<file path="config.mk">
export PLATFORM = asap7
export DESIGN_NAME = dmem_port_arbiter
export DESIGN_NICKNAME = d
export VERILOG_FILES = /design/src/rtl/dmem_port_arbiter.sv
export SDC_FILE = /design/constraint.sdc
export NUM_CORES = 1
export LEC_CHECK = 0
export ABC_AREA = 1
export ABC_CLOCK_PERIOD_IN_PS = 340
export BUFFER_PORTS_ARGS = -buffer_cell BUFx4_ASAP7_75t_R
export CAP_MARGIN = 20
export CORE_MARGIN = 2
export CORE_UTILIZATION = 51
export CORNER = TC
export CTS_CLUSTER_DIAMETER = 5
export CTS_CLUSTER_SIZE = 12
export DETAILED_ROUTE_END_ITERATION = 8
export PLACE_DENSITY = 0.83
export REMOVE_ABC_BUFFERS = 1
export SLEW_MARGIN = 10
export SYNTH_ARGS = -nofsm -noshare
export SYNTH_HDL_FRONTEND = slang
export SYNTH_SLANG_ARGS = --single-unit
</file>
<file path="constraint.sdc">
# times in ps, capacitances in fF
create_clock -name clk -period 340 [get_ports clk]
set_clock_uncertainty 20 [all_clocks]
set_input_delay 51 -clock clk [delete_from_list [all_inputs] [get_ports clk]]
set_output_delay 51 -clock clk [all_outputs]
set_load 1 [all_outputs]
</file>
<file path="src/rtl/dmem_port_arbiter.sv">
// dmem_port_arbiter
//   Shares the cached data-memory command port between two requesters.
//   Requester 0 is the load/store unit. Requester 1 is a secondary master.
//   The block accepts one request at a time. It issues a single-cycle
//   MemRead or MemWrite, waits out Stall, then returns rdata and a
//   one-cycle done pulse to the winner. Contested grants alternate
//   round-robin.
//
// Ports
//   clk, rst                  rising-edge clock, async active-low reset
//   reqN_valid/we/addr/wdata  request from port N, held until reqN_ready
//   reqN_ready                combinational accept, only in IDLE
//   reqN_done                 one-cycle completion pulse to the winner
//   rdata                     data of the last completed read
//   busy                      high whenever a transaction is in flight
//   MemRead/MemWrite          one-cycle command pulses to the memory system
//   WordAddress/DataIn        command address/data, held until next grant
//   Stall, DataOut            memory system busy flag and read data
//   err                       watchdog abort flag (MEM_WATCHDOG_EN only)
//
// Build option
//   MEM_WATCHDOG_EN  aborts a WAIT that stalls for WD_CYCLES cycles.
//                    The done pulse then carries err=1 and rdata=0.
//
// state | meaning
// ------+---------------------------------------------------------------
// IDLE  | no transaction; arbitrate and grant in the same cycle
// ISSUE | drive MemRead or MemWrite for exactly one cycle
// WAIT0 | memory registers Stall one cycle late, so Stall is ignored here
// WAIT  | hold while Stall=1; capture DataOut for reads when Stall drops
// DONE  | pulse the winner's done (and err after a watchdog abort)
module dmem_port_arbiter #(
  parameter int ADDR_W    = 10,
  parameter int DATA_W    = 32,
  parameter int WD_CYCLES = 64
) (
  input  logic              clk,
  input  logic              rst,
  input  logic              req0_valid,
  input  logic              req0_we,
  input  logic [ADDR_W-1:0] req0_addr,
  input  logic [DATA_W-1:0] req0_wdata,
  output logic              req0_ready,
  output logic              req0_done,
  input  logic              req1_valid,
  input  logic              req1_we,
  input  logic [ADDR_W-1:0] req1_addr,
  input  logic [DATA_W-1:0] req1_wdata,
  output logic              req1_ready,
  output logic              req1_done,
  output logic [DATA_W-1:0] rdata,
  output logic              busy,
  output logic              MemRead,
  output logic              MemWrite,
  output logic [ADDR_W-1:0] WordAddress,
  output logic [DATA_W-1:0] DataIn,
  input  logic              Stall,
  input  logic [DATA_W-1:0] DataOut
`ifdef MEM_WATCHDOG_EN
  ,
  output logic              err
`endif
);

  typedef enum logic [2:0] {
    stIdle,
    stIssue,
    stWait0,
    stWait,
    stDone
  } stateT;

  stateT state, nextState;
  logic  lastGrant;
  logic  winner;
  logic  latWe;
  logic  grantNow;
  logic  grantPort;
  logic  wdExpire;

  // A watchdog limit of zero would make the abort compare meaningless.
  if (WD_CYCLES < 1) begin : gBadWdCycles
    $error("dmem_port_arbiter: WD_CYCLES must be at least 1");
  end

`ifdef MEM_WATCHDOG_EN
  localparam int WD_W = (WD_CYCLES > 255) ? $clog2(WD_CYCLES + 1) : 8;
  localparam logic [WD_W-1:0] WD_LAST = WD_W'(WD_CYCLES - 1);

  logic [WD_W-1:0] wdCnt;
  logic            errQ;

  // The abort fires on the stalled WAIT cycle that brings the count to WD_CYCLES.
  assign wdExpire = (state == stWait) && Stall && (wdCnt == WD_LAST);
  assign err      = errQ;

  always_ff @(posedge clk or negedge rst) begin
    if (!rst) begin
      wdCnt <= '0;
      errQ  <= 1'b0;
    end else begin
      // WAIT is only ever entered from WAIT0, so clearing there clears on entry.
      if (state == stWait0) begin
        wdCnt <= '0;
      end else if (state == stWait && Stall) begin
        wdCnt <= wdCnt + 1'b1;
      end
      errQ <= wdExpire;
    end
  end
`else
  assign wdExpire = 1'b0;
`endif

  always_comb begin
    nextState  = state;
    grantNow   = 1'b0;
    grantPort  = 1'b0;
    unique case (state)
      stIdle: begin
        // The rst term keeps ready low while reset is asserted with valid high.
        if (rst && (req0_valid || req1_valid)) begin
          grantNow  = 1'b1;
          grantPort = (req0_valid && req1_valid) ? ~lastGrant : req1_valid;
          nextState = stIssue;
        end
      end
      stIssue: nextState = stWait0;
      stWait0: nextState = stWait;
      stWait: begin
        if (!Stall || wdExpire) begin
          nextState = stDone;
        end
      end
      stDone:  nextState = stIdle;
      default: nextState = stIdle;
    endcase
  end

  assign req0_ready = grantNow && !grantPort;
  assign req1_ready = grantNow && grantPort;
  assign req0_done  = (state == stDone) && !winner;
  assign req1_done  = (state == stDone) && winner;
  assign busy       = (state != stIdle);
  assign MemRead    = (state == stIssue) && !latWe;
  assign MemWrite   = (state == stIssue) && latWe;

  always_ff @(posedge clk or negedge rst) begin
    if (!rst) begin
      state       <= stIdle;
      lastGrant   <= 1'b1;
      winner      <= 1'b0;
      latWe       <= 1'b0;
      WordAddress <= '0;
      DataIn      <= '0;
      rdata       <= '0;
    end else begin
      state <= nextState;
      if (grantNow) begin
        lastGrant   <= grantPort;
        winner      <= grantPort;
        latWe       <= grantPort ? req1_we : req0_we;
        WordAddress <= grantPort ? req1_addr : req0_addr;
        DataIn      <= grantPort ? req1_wdata : req0_wdata;
      end
      if (state == stWait && !Stall && !latWe) begin
        rdata <= DataOut;
      end else if (wdExpire) begin
        rdata <= '0;
      end
    end
  end

endmodule
</file>
Word level (Yosys, flattened, before mapping):

Index checks and enable logic that the tools add are counted.

* bits in read-only memories: 0
* memories kept: 0
* memory bits (writable): 0
* flip-flop bits (word level): 80
* latch bits: 0

* $lt $le $gt $ge: 0
* multipliers: 0
* bitwise gates (word level): 1
* divide/modulo/power cells: 0
* add/sub/neg operators: 0
* equality and inequality tests: 6
* muxes and demuxes: 12
* shift-type cells: 0
* reduce and logical (&&, ||, !) cells: 18

Operators by type and width (count)
* two-way mux 32 bit: 2
* one-hot mux 3 bit (4 select lines): 1
* logical AND 1 bit: 10
* two-way mux 10 bit: 1
* == test 3 x 2 -> 1 bit, second input constant: 2
* two-way mux 1 bit: 6
* two-way mux 3 bit: 2
* logical NOT 1 bit: 4
* != test 2 bit, second input constant: 2
* == test 3 x 1 -> 1 bit, second input constant: 1
* == test 3 bit, second input constant: 1
* logical NOT 3 bit: 1
* nonzero test 3 bit: 1
* AND reduction 2 bit: 1
* logical OR 1 bit: 1
* NOT 1 bit: 1

Depth between registers and ports, before layout:

Gate-level depths: netlist of run 1.

* word-level depth: 6
* mapped depth: 7

Least setup slack after synthesis of run 1:

No wires, ideal clock.

* path kind: register -> register
* start point: register state[1]
* end point: register state[0]
* required time: 291.7 ps
* setup time: 28.3 ps
* clock period less this slack: 263.9 ps
* buffers on the path: 1
* setup slack: 76.1 ps
* cell stages (with the launch flop): 6
* data arrival time: 215.6 ps
* path through: DFFASRHQNx1 INVx1 AND3x1 BUFx2 NAND2x1 AOI22x1

* word-level cells in the longest chain between the ends: 3

Ends and longest elaborated chain
* start: declaration: line 73 `stateT state, nextState;`
* start signal: assignment: line 150 `state <= stIdle;`
* start signal: assignment: line 158 `state <= nextState;`
* == test 3 x 2 -> 1 bit / logical NOT 3 bit (equally long branches): line 119 `unique case (state)`
* != test 2 bit (no line)
* AND reduction 2 bit (no line)

Several ways; a longest one is shown, not always the timed one.
A chain may end at the register's enable or synchronous reset.

Final worst setup path of run 1:

* start point: register state[2]
* end point: output req1_ready

* word-level cells in the longest chain between the ends: 3

Ends and longest elaborated chain
* logical NOT 3 bit (*): line 119
* two-way mux 1 bit: line 119
* logical AND 1 bit (*): line 141 `assign req1_ready = grantNow && grantPort;`
* end: declaration: line 49 `output logic req1_ready,`

Every way passes the cells marked *; elsewhere a longest branch is shown, timed or not.

==> results of run 1 <==
## worst paths after layout
| path | start | end | slack [ps] | cells past startpoint |
|---|---|---|---|---|
| setup / recovery | state[2] | req1_ready | 13 | 3 |
| hold / removal | DataOut[2] | rdata[2] | 2 | 4 |
| setup reg to reg | state[2] | DataIn[18] | 21 | 7 |
| hold reg to reg | rdata[29] | rdata[29] | 48 | 2 |
| max in group asynchronous | rst | DataIn[28] | 167 | 6 |
| min in group asynchronous | rst | rdata[11] | 16 | 4 |
## synth_stat cells (2+ instances only)
master,count,share of area (%)
AND2x2,2,0.26
AND3x1,2,0.26
AND4x1,3,0.45
AO21x1,34,4.4
AOI21x1,87,15
BUFx2,9,0.97
BUFx3,7,0.91
BUFx4f,9,1.6
BUFx6f,4,0.86
DFFASRHQNx1,80,45
INVx1,116,7.5
NAND2x1,122,16
NOR3x2,2,0.86
OAI21x1,2,0.34
OR3x1,33,4.3
## metal layers
layer | vias up | routed length [um]
M6 | 0 | 0
M1 | 2263 | -
M2 | 3047 | 636
M3 | 470 | 808
M5 | 0 | 135
M7 | - | 0
M4 | 107 | 346
## sequential cells by signal, summed over array words and instances (netlist names)
name / cells
lastGrant: 1
DataIn: 32
rdata: 32
WordAddress: 10
state: 3
winner: 1
latWe: 1
## worst max-delay path, cell delays in order (launching register included)
cell         delay, ps
DFFASRHQNx1         91
NAND3x2             41
NOR3x2              24
BUFx4               35
## per-stage QoR
step	TNS (ps)	util (%)
after global placement	0	71.13
after global routing	0	78.71
after CTS	0	77.63
after floorplan	-1158	-
final	0	78.71
after detailed placement	0	71.13
## cell type report
| class | count | area [um^2] | share of cell area (%) |
|---|---|---|---|
| tie cells | 80 | 3.499 | 3.425 |
| inverters | 117 | 5.147 | 5.037 |
| clock inverters | 2 | 0.1458 | 0.1427 |
| repair buffers | 320 | 30.08 | 29.44 |
| clock buffers | 14 | 1.589 | 1.555 |
| multi-input cells | 292 | 28.94 | 28.32 |
| well taps | 84 | 2.449 | 2.397 |
| flip-flops and latches | 80 | 30.33 | 29.68 |
## report_power, final
| group | internal, W | switching, W |
|---|---|---|
| Clock | 0.0000850 | 0.0000936 |
| Combinational | 0.000523 | 0.000468 |
| Sequential | 0.000478 | 0.000105 |
| Total | 0.00109 | 0.000667 |
## timing repair
action,in CTS,in global routing
endpoints found under the setup margin,0,3
hold buffers,92,8
hold endpoints to repair,51,8
setup buffers,0,2
## logic make-up (layout without fill, tap and decap cells)
| logic type | after synthesis | count (layout) | share of synthesized area (%) |
|---|---|---|---|
| DFF | 80 | 80 | 44.85 |
| AOI/OAI and AO/OA | 125 | 125 | 20.14 |
| other | 1 | 80 | 0.06468 |
| buffers and inverters | 147 | 453 | 12.29 |
| and+or+nand+nor | 167 | 167 | 22.66 |
==> summary.txt, run 1 <==
DR WL/cell -> 1.948 um
vias in the first global route -> 5666
commonest cells after routing, fill and taps aside -> BUFx4 (212), NAND2x1 (122), INVx1 (116)
GR Layer Usage M3 -> 16.78%
Worst-Margin Slew -> 108.8 ps
FF+latch count, synth -> 80
synthesized instance count -> 520
PwrDens -> 17160 nW/um^2
Setup crit start kind -> flip-flop
M4 global-route usage -> 7.320%
most common cell after layout, fill and taps aside -> BUFx4
CP Class -> reg -> out
GRT Residual Overflow -> 0
Non-Filler Instances -> 989
port bufs -> 203
Max-slew headroom -> 65.99%
Rows -> 42
fin. max-slew vios -> 0
layout net count -> 1023
crit path capture type -> output pin
die width -> 15.51 um
outcome -> complete, no violations
Syn-to-layout area delta -> 51.10%
fill count -> 632
CTS tree -> built
synth warn -> 1
Pre-antenna DRT Iters -> 4
htree depth -> 3
Tmin final -> 326.5 ps
DRC viols -> 0
Max IR drop VDD -> 5854 uV
Root Driver -> BUFx4
hold slack -> 1.612 ps
# resized after CTS -> 0
pin count of the biggest net entering global routing -> 77
Top FF cell, synth -> DFFASRHQNx1
final period utilization -> 96.03%
pre-CTS setup slack -> 26.93 ps
final worst-path setup slack -> 13.50 ps
highest clock rate -> 3.063 GHz
asr flop ratio synth -> 100.0%
total number of vias -> 5887
Initial Util -> 52.09%
Hold Crit Class -> in -> reg
Final Setup Violations -> 0
fraction of layout cells with a size suffix above 1 -> 38.12%
die area -> 240.7 um^2
dpl hpwl -> 1439 um
M2 Use GR -> 19.30%
Overall Power -> 0.001753 W
# IOs -> 204
DRT Wirelength -> 1927 um
clock tree buffer depth -> 2
Syn Area/Cell -> 0.1300 um^2
Worst Path Arrival -> 256 ps
first-pass GRT wire length -> 3006 um
CTS sink count -> 80
post-synthesis sequential area ratio -> 44.85%
GRT Resource Usage Total -> 9.613%
final hold vios -> 0
1st-iter DRT viols -> 151
RSZ-0062 raised after global routing -> no
P_leak -> 73.79 nW
drt via density -> 5.952
post-route ant nets -> 0
most used routing layer -> M2
Worst-Skew Late Latency -> 63 ps
Netlist Area Pre-Place -> 67.62 um^2
largest fanout on the critical path -> 7
DIE HEIGHT -> 15.51 um
Netlist cell types -> 23
CTS clk-pin slew, worst paths -> 24 ps
total CTS buffers -> 9
DP Cell Count -> 869
Area after DPL -> 92.34 um^2
Antenna diodes -> 0
WP data required -> 269 ps
core area -> 129.8 um^2
Final Wtd Congestion -> 0.5647
Final Cell Area -> 102.2 um^2
Max Cap Violations -> 0
Note: power is estimated with default switching activity, not from simulation.
==> run 2: changes to the inputs <==
==> constraint.sdc (replaced) <==
# times in ps, capacitances in fF
create_clock -name clk -period 340 [get_ports clk]
set_clock_uncertainty 20 [all_clocks]
set_input_delay 34 -clock clk [delete_from_list [all_inputs] [get_ports clk]]
set_output_delay 34 -clock clk [all_outputs]
set_load 1 [all_outputs]
==> run 2 against run 1 <==
  * Clock power up 9%
  * Register-to-register slack worse by 4 ps
  * Core utilization up 7.0 points
  * Final area up 8.9%
  * Sequential cell count unchanged
  * Largest cell class is now buffers
  * Critical path type is now reg -> reg
  * Via count up 18%
  * Die area unchanged
  * Fmax up 1.2%
==> summary.txt, run 2 (same netlist as run 1, synthesis figures left out) <==
outcome -> complete, no violations
total CTS buffers -> 9 (unchanged)
PwrDens -> 16530 nW/um^2 (-3.7%)
vias in the first global route -> 6324 (+12%)
Antenna diodes -> 0 (unchanged)
port bufs -> 203 (unchanged)
P_leak -> 83.18 nW (+13%)
htree depth -> 3 (unchanged)
Overall Power -> 0.001838 W (+4.9%)
Final Wtd Congestion -> 0.5525 (-2.2%)
Worst Path Arrival -> 351 ps (+96 ps)
switching part of the total -> 38.92% (+0.87 points)
Max-slew headroom -> 56.02% (-10 points)
Initial Util -> 52.09% (unchanged)
Final Setup Violations -> 0 (unchanged)
GRT Residual Overflow -> 0 (unchanged)
RSZ-0062 raised after global routing -> no
largest fanout on the critical path -> 45 (+38)
Pint -> 0.001123 W (+3.4%)
Worst-Skew Late Latency -> 63 ps (about the same)
Rows -> 42 (unchanged)
Max Cap Violations -> 0 (unchanged)
crit path capture type -> flip-flop
CP peak stage delay -> 77 ps (-14 ps)
Hold Crit Class -> in -> reg
DRC viols -> 0 (unchanged)
total number of vias -> 6944 (+18%)
Clock power frac -> 10.6% (+0.4 points)
Tmin final -> 322.8 ps (-3.740 ps)
switching power total -> 0.0007155 W (+7.3%)
clock tree buffer depth -> 2 (unchanged)
Worst-Margin Slew -> 140.7 ps (+31.91 ps)
die area -> 240.7 um^2 (unchanged)
GRT Resource Usage Total -> 10.85% (+1.2 points)
DIE HEIGHT -> 15.51 um (unchanged)
DRT Wirelength -> 2472 um (+28%)
fin. max-slew vios -> 0 (unchanged)
fill count -> 428 (-32%)
DP Cell Count -> 869 (unchanged)
dpl hpwl -> 1436 um (-0.15%)
final period utilization -> 94.93% (-1.1 points)
fraction of layout cells with a size suffix above 1 -> 45.58% (+7.5 points)
Setup crit start kind -> flip-flop
# IOs -> 204 (unchanged)
Pre-antenna DRT Iters -> 4 (unchanged)
first-pass GRT wire length -> 3361 um (+12%)
Non-Filler Instances -> 1113 (+13%)
CP Class -> reg -> reg
top flop regs -> DataIn x32, rdata x32, WordAddress x10
highest clock rate -> 3.098 GHz (+1.2%)
DR WL/cell -> 2.221 um (+14%)
utilization after layout -> 85.69% (+7.0 points)
commonest cells after routing, fill and taps aside -> BUFx2 (221), BUFx4 (212), NAND2x1 (122)
final hold vios -> 0 (unchanged)
1st-iter DRT viols -> 140 (-7.3%)
Syn-to-layout area delta -> 64.51%
CTS sink count -> 80 (unchanged)
drt via density -> 6.239 (+4.8%)
Root Driver -> BUFx4
power share of the combinational group -> 57.5% (+0.9 points)
most common cell after layout, fill and taps aside -> BUFx2
post-route ant nets -> 0 (unchanged)
die width -> 15.51 um (unchanged)
WP data required -> 369 ps (+100 ps)
critical path cell sequence -> BUFx3 > NAND2x1 > NOR2x2 > BUFx6f > AOI21x1 > AOI21x1 > NAND2x1 > BUFx2
flop2flop setup slack -> 17 ps (-4 ps)
Reg power frac -> 31.9% (-1.3 points)
pin count of the biggest net entering global routing -> 81 (+5.2%)
Max IR drop VDD -> 6338 uV (+8.3%)
CP max stage cell -> DFFASRHQNx1
core area -> 129.8 um^2 (unchanged)
CTS tree -> built
CTS clk-pin slew, worst paths -> 24 ps (about the same)
layout net count -> 1148 (+12%)
==> run 2: changes by cell type in the layout (fill, tap and decap cells not counted), moves of 2 or more <==
| cell | change |
|---|---|
| BUFx10 | +3 |
| BUFx16f | -2 |
| BUFx2 | +119 |
| BUFx3 | +3 |
| BUFx6f | +4 |
| BUFx8 | -2 |
==> run 2: per-stage QoR <==
step | instance area (um^2) | hold slack [ps] | worst slack, ps | TNS (ps)
floorplan | 67.91 | -12.67 | -36.19 | -1158
global placement | 92.57 | 44.33 | 51.04 | 0
detailed placement | 92.57 | 44.80 | 45.86 | 0
CTS | 107.7 | -7.515 | 10.89 | 0
global route | 111.2 | 0.3125 | 8.631 | 0
finish | 111.2 | 2.396 | 17.24 | 0
==> run 2: power by group through the flow <==
stage | sequential, W | clock [W] | combinational [W]
5_1_grt | 0.000593 | 0.000204 | 0.00110
3_5_place_dp | 0.000593 | 0 | 0.000882
6_report | 0.000587 | 0.000195 | 0.00106
4_1_cts | 0.000579 | 0.000193 | 0.00102
3_3_place_gp | 0.000589 | 0 | 0.000871
2_1_floorplan | 0.000578 | 0 | 0.000514
==> run 2: per-layer routing <==
| metal | share of wire (%) | GRT usage [%] | routed length (um) | vias up |
|---|---|---|---|---|
| M2 | 29 | 21.51 | 715 | 3564 |
| M4 | 17 | 6.964 | 430 | 127 |
| M7 | 0 | 0 | 0 | - |
| M1 | - | - | - | 2512 |
| M6 | 0 | 0 | 0 | 0 |
| M3 | 48 | 20.95 | 1181 | 741 |
| M5 | 5.8 | 3.999 | 144 | 0 |
==> run 2: what timing repair did <==
action,4_1_cts,5_1_grt
pin swaps,0,1
hold buffers,178,42
setup buffers,3,6
resized for setup,0,0
endpoints found under the setup margin,1,1
hold endpoints to repair,156,58
==> run 2: final timing paths <==
kind / startpoint / end / cells after the start
max: state[2] / DataIn[15] / 8
min: DataOut[13] / rdata[13] / 5
max reg2reg: state[2] / DataIn[15] / 8
min reg2reg: rdata[8] / rdata[8] / 2
max in group asynchronous: rst / lastGrant / 4
min in group asynchronous: rst / rdata[10] / 4
==> run 2: area by class of cell <==
class | count | area [um^2] | share of cell area (%)
sequential | 80 | 30.33 | 27.26
tap | 84 | 2.449 | 2.202
inverter | 117 | 5.147 | 4.626
clock inverter | 1 | 0.07290 | 0.06553
clock buffer | 14 | 1.779 | 1.599
multi-input combinational | 292 | 28.94 | 26.02
tie | 80 | 3.499 | 3.145
timing repair buffer | 445 | 39.03 | 35.09
==> run 2: critical path: cells and delay by family (launching register included) <==
family | cells | cell delay, ps
AOI/OAI and AO/OA | 2 | 42
and+or+nand+nor | 3 | 57
DFF | 1 | 77
buffers and inverters | 3 | 95
